===== src/rtl/bi_mem_tp_wm_arb.sv =====
// bi_mem_tp_wm_arb
//
// Purpose:
//   Places a bank of PORTS requesters in front of a two-port memory with a write mask.
//   The memory has one write port and one read port, and the read port has one cycle
//   of latency. Writes and reads each have their own round-robin arbiter. Each grant
//   is a combinational function of the requests in the same cycle. The arbiters steer
//   the winner's fields straight to the memory and never store request fields. Read
//   data comes back one cycle after the grant. It appears on a shared bus, and a
//   one-hot valid vector marks which requester it belongs to.
//
// Configuration macro:
//   BI_MEM_ARB_COLLISION_STALL_EN
//     Defined: if both winners target the same address in the same cycle, the read
//     loses that cycle and its pointer holds. The read is served on the following
//     cycle and so returns the freshly written data.
//     Undefined: there is no collision check.
//
// Ports (requester i owns slice i of each packed array):
//   clk_i            - clock; all state changes on the rising edge
//   rst_ni           - synchronous active-low reset; also forces grants/enables low
//   wrReq_i/wrAddr_i/wrMask_i/wrData_i - write requests and their fields
//   wrGnt_o          - write grant, one-hot or zero
//   rdReq_i/rdAddr_i - read requests and their addresses
//   rdGnt_o          - read grant, one-hot or zero
//   rdValid_o        - read data valid, one-hot or zero, one cycle after the grant
//   rdData_o         - shared read data, zero when nothing is valid
//   memRead*/memWrite* - memory-side read and masked-write ports

module bi_mem_tp_wm_arb #(
    parameter int unsigned WIDTH  = 16,
    parameter int unsigned HEIGHT = 16,
    parameter int unsigned MASK   = 4,
    parameter int unsigned PORTS  = 2,
    localparam int unsigned AW    = (HEIGHT > 1) ? $clog2(HEIGHT) : 1
) (
    input  logic                   clk_i,
    input  logic                   rst_ni,

    input  logic [PORTS-1:0]       wrReq_i,
    input  logic [PORTS*AW-1:0]    wrAddr_i,
    input  logic [PORTS*MASK-1:0]  wrMask_i,
    input  logic [PORTS*WIDTH-1:0] wrData_i,
    output logic [PORTS-1:0]       wrGnt_o,

    input  logic [PORTS-1:0]       rdReq_i,
    input  logic [PORTS*AW-1:0]    rdAddr_i,
    output logic [PORTS-1:0]       rdGnt_o,
    output logic [PORTS-1:0]       rdValid_o,
    output logic [WIDTH-1:0]       rdData_o,

    output logic                   memReadEnable_o,
    output logic [AW-1:0]          memReadAddr_o,
    input  logic [WIDTH-1:0]       memReadData_i,

    output logic                   memWriteEnable_o,
    output logic [MASK-1:0]        memWriteMask_o,
    output logic [AW-1:0]          memWriteAddr_o,
    output logic [WIDTH-1:0]       memWriteData_o
);

    localparam int unsigned PW = (PORTS > 1) ? $clog2(PORTS) : 1;

    // Selects the requester nearest the pointer, counting upward from the pointer
    // itself and wrapping at PORTS. The distance is measured from the pointer, so the
    // smallest distance among active requests wins.
    function automatic logic [PORTS-1:0] rr_pick(input logic [PORTS-1:0] req,
                                                 input logic [PW-1:0]    ptr);
        logic [PORTS-1:0] gnt;
        int unsigned      best_off;
        int unsigned      best_idx;
        int unsigned      off;
        logic             found;
        gnt      = '0;
        best_off = PORTS;
        best_idx = 0;
        found    = 1'b0;
        for (int unsigned i = 0; i < PORTS; i++) begin
            off = (PORTS + i - 32'(ptr)) % PORTS;
            if (req[i] && (off < best_off)) begin
                best_off = off;
                best_idx = i;
                found    = 1'b1;
            end
        end
        for (int unsigned i = 0; i < PORTS; i++) begin
            gnt[i] = found && (i == best_idx);
        end
        return gnt;
    endfunction

    // The pointer moves to just past the winner. It holds when nobody is granted.
    function automatic logic [PW-1:0] rr_next(input logic [PORTS-1:0] gnt,
                                              input logic [PW-1:0]    ptr);
        logic [PW-1:0] nxt;
        nxt = ptr;
        for (int unsigned i = 0; i < PORTS; i++) begin
            if (gnt[i]) begin
                nxt = PW'((i + 1) % PORTS);
            end
        end
        return nxt;
    endfunction

    logic [PW-1:0]    wr_ptr_q, wr_ptr_d;
    logic [PW-1:0]    rd_ptr_q, rd_ptr_d;
    logic [PORTS-1:0] rd_valid_q;

    logic [PORTS-1:0] wr_gnt;
    logic [PORTS-1:0] rd_cand;
    logic [PORTS-1:0] rd_gnt;
    logic [AW-1:0]    wr_addr_win;
    logic [MASK-1:0]  wr_mask_win;
    logic [WIDTH-1:0] wr_data_win;
    logic [AW-1:0]    rd_addr_cand;
    logic             collide;

    // Arbitration and winner muxing. Each grant is one-hot, so OR-ing the selected
    // slices gives exactly the winner's fields.
    always_comb begin
        wr_gnt       = rst_ni ? rr_pick(wrReq_i, wr_ptr_q) : '0;
        rd_cand      = rst_ni ? rr_pick(rdReq_i, rd_ptr_q) : '0;
        wr_addr_win  = '0;
        wr_mask_win  = '0;
        wr_data_win  = '0;
        rd_addr_cand = '0;
        for (int unsigned i = 0; i < PORTS; i++) begin
            if (wr_gnt[i]) begin
                wr_addr_win = wr_addr_win | wrAddr_i[i*AW +: AW];
                wr_mask_win = wr_mask_win | wrMask_i[i*MASK +: MASK];
                wr_data_win = wr_data_win | wrData_i[i*WIDTH +: WIDTH];
            end
            if (rd_cand[i]) begin
                rd_addr_cand = rd_addr_cand | rdAddr_i[i*AW +: AW];
            end
        end
`ifdef BI_MEM_ARB_COLLISION_STALL_EN
        // The write goes first. The read retries next cycle and sees the new data.
        collide = (|wr_gnt) && (|rd_cand) && (rd_addr_cand == wr_addr_win);
`else
        collide = 1'b0;
`endif
        rd_gnt   = collide ? '0 : rd_cand;
        wr_ptr_d = rr_next(wr_gnt, wr_ptr_q);
        // A suppressed read sees no grant here, so its pointer stays put.
        rd_ptr_d = rr_next(rd_gnt, rd_ptr_q);
    end

    always_ff @(posedge clk_i) begin
        if (!rst_ni) begin
            wr_ptr_q   <= '0;
            rd_ptr_q   <= '0;
            rd_valid_q <= '0;
        end else begin
            wr_ptr_q   <= wr_ptr_d;
            rd_ptr_q   <= rd_ptr_d;
            rd_valid_q <= rd_gnt;
        end
    end

    always_comb begin
        wrGnt_o          = wr_gnt;
        rdGnt_o          = rd_gnt;

        memWriteEnable_o = |wr_gnt;
        memWriteAddr_o   = wr_addr_win;
        memWriteMask_o   = wr_mask_win;
        memWriteData_o   = wr_data_win;

        memReadEnable_o  = |rd_gnt;
        memReadAddr_o    = (|rd_gnt) ? rd_addr_cand : '0;

        // Gate with reset as well. A read granted just before reset asserts must not
        // show valid while reset is held.
        rdValid_o        = rst_ni ? rd_valid_q : '0;
        rdData_o         = (|rdValid_o) ? memReadData_i : '0;
    end

endmodule

===== config.mk =====
export PLATFORM = asap7
export DESIGN_NAME = bi_mem_tp_wm_arb
export DESIGN_NICKNAME = d
export VERILOG_FILES = /design/src/rtl/bi_mem_tp_wm_arb.sv
export SDC_FILE = /design/constraint.sdc
export NUM_CORES = 1
export LEC_CHECK = 0
export BUFFER_PORTS_ARGS = -buffer_cell BUFx2_ASAP7_75t_R
export CORE_ASPECT_RATIO = 0.8
export CORE_UTILIZATION = 32
export CORNER = TC
export CTS_CLUSTER_SIZE = 40
export DETAILED_ROUTE_END_ITERATION = 7
export PLACE_DENSITY = 0.85
export RECOVER_POWER = 50
export SLEW_MARGIN = 10
export SYNTH_ARGS = -nofsm -noshare
export SYNTH_HDL_FRONTEND = slang
export SYNTH_SLANG_ARGS = --single-unit

===== constraint.sdc =====
# times in ps, capacitances in fF
create_clock -name clk_i -period 200 [get_ports clk_i]
set_clock_uncertainty 5 [all_clocks]
set_input_delay 40 -clock clk_i [delete_from_list [all_inputs] [get_ports clk_i]]
set_output_delay 40 -clock clk_i [all_outputs]
set_load 3 [all_outputs]

==> results of run 1 <==
[critical path, stage by stage, from the launching register on]
cell	delay (ps)
DFFHQNx1	52
BUFx3	24
AOI21x1	20
BUFx6f	26
AO32x1	29
BUFx3	22
[registers in the layout, indices dropped and copies added (netlist names)]
name and flops:
rd_valid_q 2, wr_ptr_q 1, rd_ptr_q 1
[cell usage in the layout, fill, tap and decap left out, drive strengths merged]
master / Yosys / routed
BUF: 12 / 145
AND2: 52 / 52
AO32: 28 / 28
OA21: 9 / 12
INV: 6 / 6
DFFHQN: 4 / 4
AOI21: 2 / 2
[stage by stage]
stage	std cells	instance area, um^2	total power [mW]	utilization
2_1_floorplan	113	11.43	0.09085	-
3_3_place_gp	276	21.80	0.1392	0.6397
3_5_place_dp	276	21.80	0.1397	0.6397
4_1_cts	285	24.71	0.1831	0.7253
5_1_grt	287	25.89	0.1974	0.7599
6_report	287	25.89	0.1914	0.7599
[worst max path at each step]
stage                           from                  to  slack, ps  cells past startpoint
after floorplan             wr_ptr_q  memWriteData_o[10]         -4                      3
after global placement    wrReq_i[1]   memWriteMask_o[1]        -28                      5
after detailed placement  wrReq_i[1]   memWriteMask_o[0]        -28                      5
after CTS                   wr_ptr_q   memWriteMask_o[0]        -53                      4
after global routing        wr_ptr_q  memWriteData_o[10]        -60                      5
final                       wr_ptr_q   memWriteAddr_o[1]        -54                      5
[power groups by stage]
stage	Sequential, mW	Combinational [mW]	Clock, mW
after floorplan	0.0273	0.0636	0
final	0.0266	0.141	0.0242
after global routing	0.0267	0.145	0.0258
after detailed placement	0.0273	0.112	0
after global placement	0.0272	0.112	0
after CTS	0.0266	0.132	0.0242
[routing by layer]
metal / vias up / global-route usage
M5: 0 / 0.04896
M3: 214 / 0.1826
M7: - / 0
M1: 694 / -
M6: 0 / 0
M2: 863 / 0.1945
M4: 50 / 0.08115
[cell type report]
type,instances,share of cell area
multi-input combinational,94,0.3986
clock buffer,3,0.008446
inverter,6,0.01182
tap,38,0.04279
sequential,4,0.04505
timing repair buffer,142,0.4932
[repair_timing]
action,CTS,global route
setup endpoints to repair,49,48
gates cloned,4,1
setup buffers,2,1
pin swaps,27,20
gates resized for setup,78,17
[cells by family (layout without fill, tap and decap cells)]
group / Yosys count / count (layout)
buf+inv: 18 / 151
simple gates: 52 / 52
flops: 4 / 4
compound gates: 39 / 42
==> results.py, run 1 <==
metrics = {
    "critical_path": {
        "cp-end-kind": "primary output",
        "worst-r2r-cell-count": 5,
        "critPathMaxFanout": 13,
        "r2r_start": "rd_ptr_q",
        "worstPathRequired_ps": 155,
        "worstSetupPathType": "flip-flop to primary output",
        "r2r-end": "rd_ptr_q",
        "rrSetupSlack_ps": 36,
        "crit_arrival_ps": 209,
        "start_kind": "flip-flop",
    },
    "logic_synthesis": {
        "ys_seq_elements": 4,
        "synth.most_common_cell": "AND2x2",
        "netlist.area_leader.share": 0.3980,
        "synth-compound-area-share": 0.3865,
        "synth_area_um2": 11.43,
        "synth_comb_area_leader": "simple AND/OR/NAND/NOR gates",
        "synthTopCellsByCount": "AND2x2 (52), AO32x1 (28), BUFx2 (10)",
        "synthFlopType": "DFFHQNx1",
        "yosysTopAreaCell": "AND2x2",
        "yosys-top-cells-area": "AND2x2 (40%), AO32x1 (29%), DFFHQNx1 (10%)",
        "synthAdderAreaFrac": 0,
        "ys_warn_count": 1,
        "synth_cell_type_count": 9,
        "async_reset_ff_frac": 0,
        "avgSynthCellArea_um2": 0.1012,
        "synthXorXnorAreaFrac": 0,
        "synthCells": 113,
        "yosysSeqAreaShare": 0.1020,
        "synth_nets": 191,
        "synth_simple_gate_area_frac": 0.3980,
    },
    "cells_and_area": {
        "syn_to_final_growth_pct": 126.5,
        "layout-drive-gt1-share": 0.8514,
        "finalNetCount": 329,
        "fill_cells": 177,
        "final-seq-area_um2": 1.166,
        "diodes": 0,
        "multiInputGateArea_um2": 10.32,
    },
    "global_route": {
        "track_usage": 0.1024,
        "grt_pass1_vias": 1750,
        "grt_pass1_wl_um": 827,
        "grt_max_degree": 26,
        "gr-total-overflow": 0,
    },
    "route": {
        "drc_errors": 0,
        "routed-wl-m3_um": 224,
        "antenna_left": 0,
        "first_pass_iters": 3,
        "vias_per_cell": 6.345,
        "drt_wl_total_um": 590,
        "wl_m4_um": 115,
        "drt-wirelength-per-cell_um": 2.056,
        "m2Wirelength_um": 193,
        "dr_total_vias": 1821,
        "routed.top_layer": "M5",
        "drt_iter0_drc": 20,
    },
    "floorplanning": {
        "fp-row-count": 19,
        "coreArea_um2": 34.07,
        "dieWidth_um": 8.682,
        "initial_core_util": 0.3355,
        "die_h_um": 7.346,
        "ios": 130,
        "dieArea_um2": 63.78,
    },
    "clock_tree": {
        "clock_path_buffers": 2,
        "htreeDepth": 1,
        "cts_sinks": 4,
        "hold_buffers": 0,
        "root_buffer": "BUFx2",
        "clk_pin_slew_ps": 10,
        "insertion_delay_ps": 34,
        "cts_made_buffers": 3,
        "cts_tree": "built",
    },
    "sta": {
        "rsz0062_at_grt": "true",
        "min_period_over_period": 1.268,
        "setup_viol": 48,
        "fin_crit_ps": 253.6,
        "setup_ws_ps": -53.58,
        "hold_viol": 0,
        "setup_tns_ps": -1930,
        "tightestPinTransition_ps": 48.20,
        "relSlewSlack": 0.8494,
        "finalMaxSlewViolations": 0,
        "whs_ps": 35.52,
        "fmax_mhz": 3944,
    },
    "worst_hold_path": {
        "hold_end": "rd_valid_q[0]",
        "min_delay_path_depth": 2,
        "hold_path.class": "input port to flip-flop",
        "min_from": "rst_ni",
    },
    "power_and_ir_drop": {
        "switchingPower_uw": 69.48,
        "ir_drop_mv": 1.692,
        "powerDensity_nw_per_um2": 7392,
        "p_sw_frac": 0.3629,
        "comb_power_share": 0.735,
        "clockPowerShare": 0.126,
        "intPower_uw": 121.9,
        "pwr-share-seq": 0.139,
        "p_leak_nw": 30.52,
    },
    "placed_design": {
        "place_hpwl_um": 377.7,
        "port_buffers": 129,
        "dp_slack_ps": -28.38,
        "gp_congestion": 0.5658,
    },
    "run_status": {
        "status": "finished, violations left",
        "violations": "negative setup slack",
    },
    "flow_run": {
        "max_cap_violations": 0,
    },
}
Note: power is estimated with default switching activity, not from simulation.
==> inputs of run 2 (changes only) <==
ABC_AREA = 1   (was not set)
CORE_UTILIZATION = 40   (was 32)
PLACE_DENSITY = 0.87   (was 0.85)
==> results.py, run 2 <==
metrics = {
    "run_status": {
        "status": "finished, violations left",
        "violations": "negative setup slack",
    },
    "cells_and_area": {
        "largest_register": "rd_valid_q",
        "final-seq-area_um2": 1.166,
        "multiInputGateArea_um2": 15.99,
        "final_common_cell": "BUFx2",
        "syn_to_final_growth_pct": 81.64,
        "layout-drive-gt1-share": 0.7676,
        "fill_cells": 222,
        "largest_register_ffs": 2,
        "top_regs": "rd_valid_q: 2 flops, rd_ptr_q: 1 flops, wr_ptr_q: 1 flops",
        "finalNetCount": 364,
        "final_cell_mix": "BUFx2 (101), NAND2x2 (38), NAND3x1 (27)",
        "diodes": 0,
        "fin_cells": 326,
    },
    "critical_path": {
        "worstSetupPathType": "flip-flop to primary output",
        "cp-end-kind": "primary output",
        "slowest_stage": "DFFHQNx1",
        "crit_chain": "BUFx3 -> AOI21x1 -> BUFx6f -> NAND3x1 -> NAND2x2 -> BUFx2",
        "crit_arrival_ps": 230,
        "critPathMaxFanout": 11,
        "start_kind": "flip-flop",
        "worstPathRequired_ps": 155,
        "cp_slowest_stage_delay_ps": 58,
        "rrSetupSlack_ps": 25,
    },
    "route": {
        "dr_total_vias": 1923,
        "routed-wl-m3_um": 256,
        "vias_per_cell": 5.899,
        "m2Wirelength_um": 160,
        "wl_m4_um": 91,
        "antenna_left": 0,
        "drt_wl_total_um": 581,
        "drc_errors": 0,
        "first_pass_iters": 2,
        "drt-wirelength-per-cell_um": 1.782,
        "drt_iter0_drc": 17,
    },
    "clock_tree": {
        "cts_made_buffers": 3,
        "root_buffer": "BUFx2",
        "clk_pin_slew_ps": 11,
        "cts_tree": "built",
        "hold_buffers": 0,
        "clock_path_buffers": 2,
        "insertion_delay_ps": 35,
        "htreeDepth": 1,
        "cts_sinks": 4,
    },
    "logic_synthesis": {
        "synthCells": 137,
        "ys_seq_elements": 4,
        "yosysSeqAreaShare": 0.06584,
        "synth.most_common_cell": "NAND2x2",
        "synth_area_um2": 17.72,
        "synth_nets": 215,
        "synth_cell_type_count": 16,
        "synthFlopType": "DFFHQNx1",
        "netlist.area_leader.share": 0.3045,
        "yosysTopAreaCell": "NAND2x2",
        "avgSynthCellArea_um2": 0.1293,
        "yosys-top-cells-area": "NAND2x2 (30%), NAND3x1 (25%), NAND2x1 (11%)",
        "synthTopCellsByCount": "NAND2x2 (37), NAND3x1 (28), NAND2x1 (23)",
        "ys_warn_count": 1,
        "async_reset_ff_frac": 0,
    },
    "floorplanning": {
        "ios": 130,
        "initial_core_util": 0.4223,
        "dieArea_um2": 75.07,
        "die_h_um": 7.952,
        "coreArea_um2": 41.95,
        "dieWidth_um": 9.440,
        "fp-row-count": 21,
    },
    "sta": {
        "fmax_mhz": 3634,
        "hold_viol": 0,
        "tightestPinTransition_ps": 78.02,
        "relSlewSlack": 0.7562,
        "finalMaxSlewViolations": 0,
        "setup_ws_ps": -75.18,
        "fin_crit_ps": 275.2,
        "rsz0062_at_grt": "true",
        "min_period_over_period": 1.376,
        "setup_viol": 52,
    },
    "power_and_ir_drop": {
        "power_uw": 204.3,
        "powerDensity_nw_per_um2": 6348,
        "ir_drop_mv": 2.289,
        "p_leak_nw": 34.51,
    },
    "global_route": {
        "grt_max_degree": 18,
        "track_usage": 0.09452,
        "gr-total-overflow": 0,
        "grt_pass1_vias": 2063,
        "grt_pass1_wl_um": 902,
    },
    "flow_run": {
        "max_cap_violations": 0,
    },
    "placed_design": {
        "dp_cells": 311,
        "place_hpwl_um": 461.3,
        "gp_congestion": 0.5239,
        "port_buffers": 129,
    },
    "worst_hold_path": {
        "hold_path.class": "input port to flip-flop",
    },
}
-- run 2: critical path, delay by kind of cell (launching register included) --
| kind | cells | cell delay, ps |
|---|---|---|
| AO/OA/AOI/OAI | 1 | 21 |
| buffers and inverters | 3 | 82 |
| flip-flops | 1 | 58 |
| AND/OR/NAND/NOR | 2 | 32 |
-- run 2: power breakdown --
| part | total (mW) | switching [mW] | internal (mW) | leakage, nW |
|---|---|---|---|---|
| registers | 0.0268 | 0.00135 | 0.0255 | 0.902 |
| clock network | 0.0249 | 0.00980 | 0.0151 | 0.205 |
| logic | 0.153 | 0.0795 | 0.0730 | 33.4 |
| total | 0.204 | 0.0906 | 0.114 | 34.5 |
-- run 2: kinds of logic after synthesis --
family	count (synthesis)	synth area share
AND/OR/NAND/NOR	94	0.7012
AO/OA/AOI/OAI	25	0.1514
buffers and inverters	14	0.08148
flip-flops	4	0.06584
-- run 2: path summary, 6_finish.rpt --
path | from | to | cells after the start
max | wr_ptr_q | memWriteData_o[1] | 6
min | rdReq_i[1] | rd_valid_q[0] | 3
max reg2reg | rd_ptr_q | rd_valid_q[1] | 4
min reg2reg | wr_ptr_q | wr_ptr_q | 2
-- run 2: repair_timing --
item | in CTS | in global routing
gates cloned | 4 | 0
gates resized for setup | 47 | 15
setup buffers | 7 | 2
setup endpoints to repair | 52 | 52
pin swaps | 12 | 11
-- run 2: area by class of cell --
| cell class | count | share of cell area |
|---|---|---|
| multi-input combinational | 123 | 0.4971 |
| timing repair buffer | 151 | 0.4169 |
| tap | 42 | 0.03806 |
| sequential | 4 | 0.03625 |
| clock buffer | 3 | 0.006797 |
| inverter | 3 | 0.004984 |
-- run 2: metrics by stage --
step	setup TNS (ps)	util	cell area [um^2]	hold slack, ps	setup slack, ps
3_3_place_gp	-1412	0.6840	28.69	62.82	-36.17
3_5_place_dp	-1488	0.6840	28.69	63.78	-38.95
5_1_grt	-3042	0.7671	32.18	33.48	-84.55
6_report	-2666	0.7671	32.18	34.12	-75.18
2_1_floorplan	-932.2	-	17.98	31.72	-40.40
4_1_cts	-2588	0.7480	31.38	33.12	-74.71
-- run 2: per-layer routing --
metal | share of wire | global-route usage | vias to the layer above
M1 | - | - | 751
M2 | 0.28 | 0.1674 | 923
M3 | 0.44 | 0.1870 | 166
M4 | 0.16 | 0.06298 | 83
M5 | 0.12 | 0.04946 | 0
M6 | 0 | 0 | 0
M7 | 0 | 0 | -
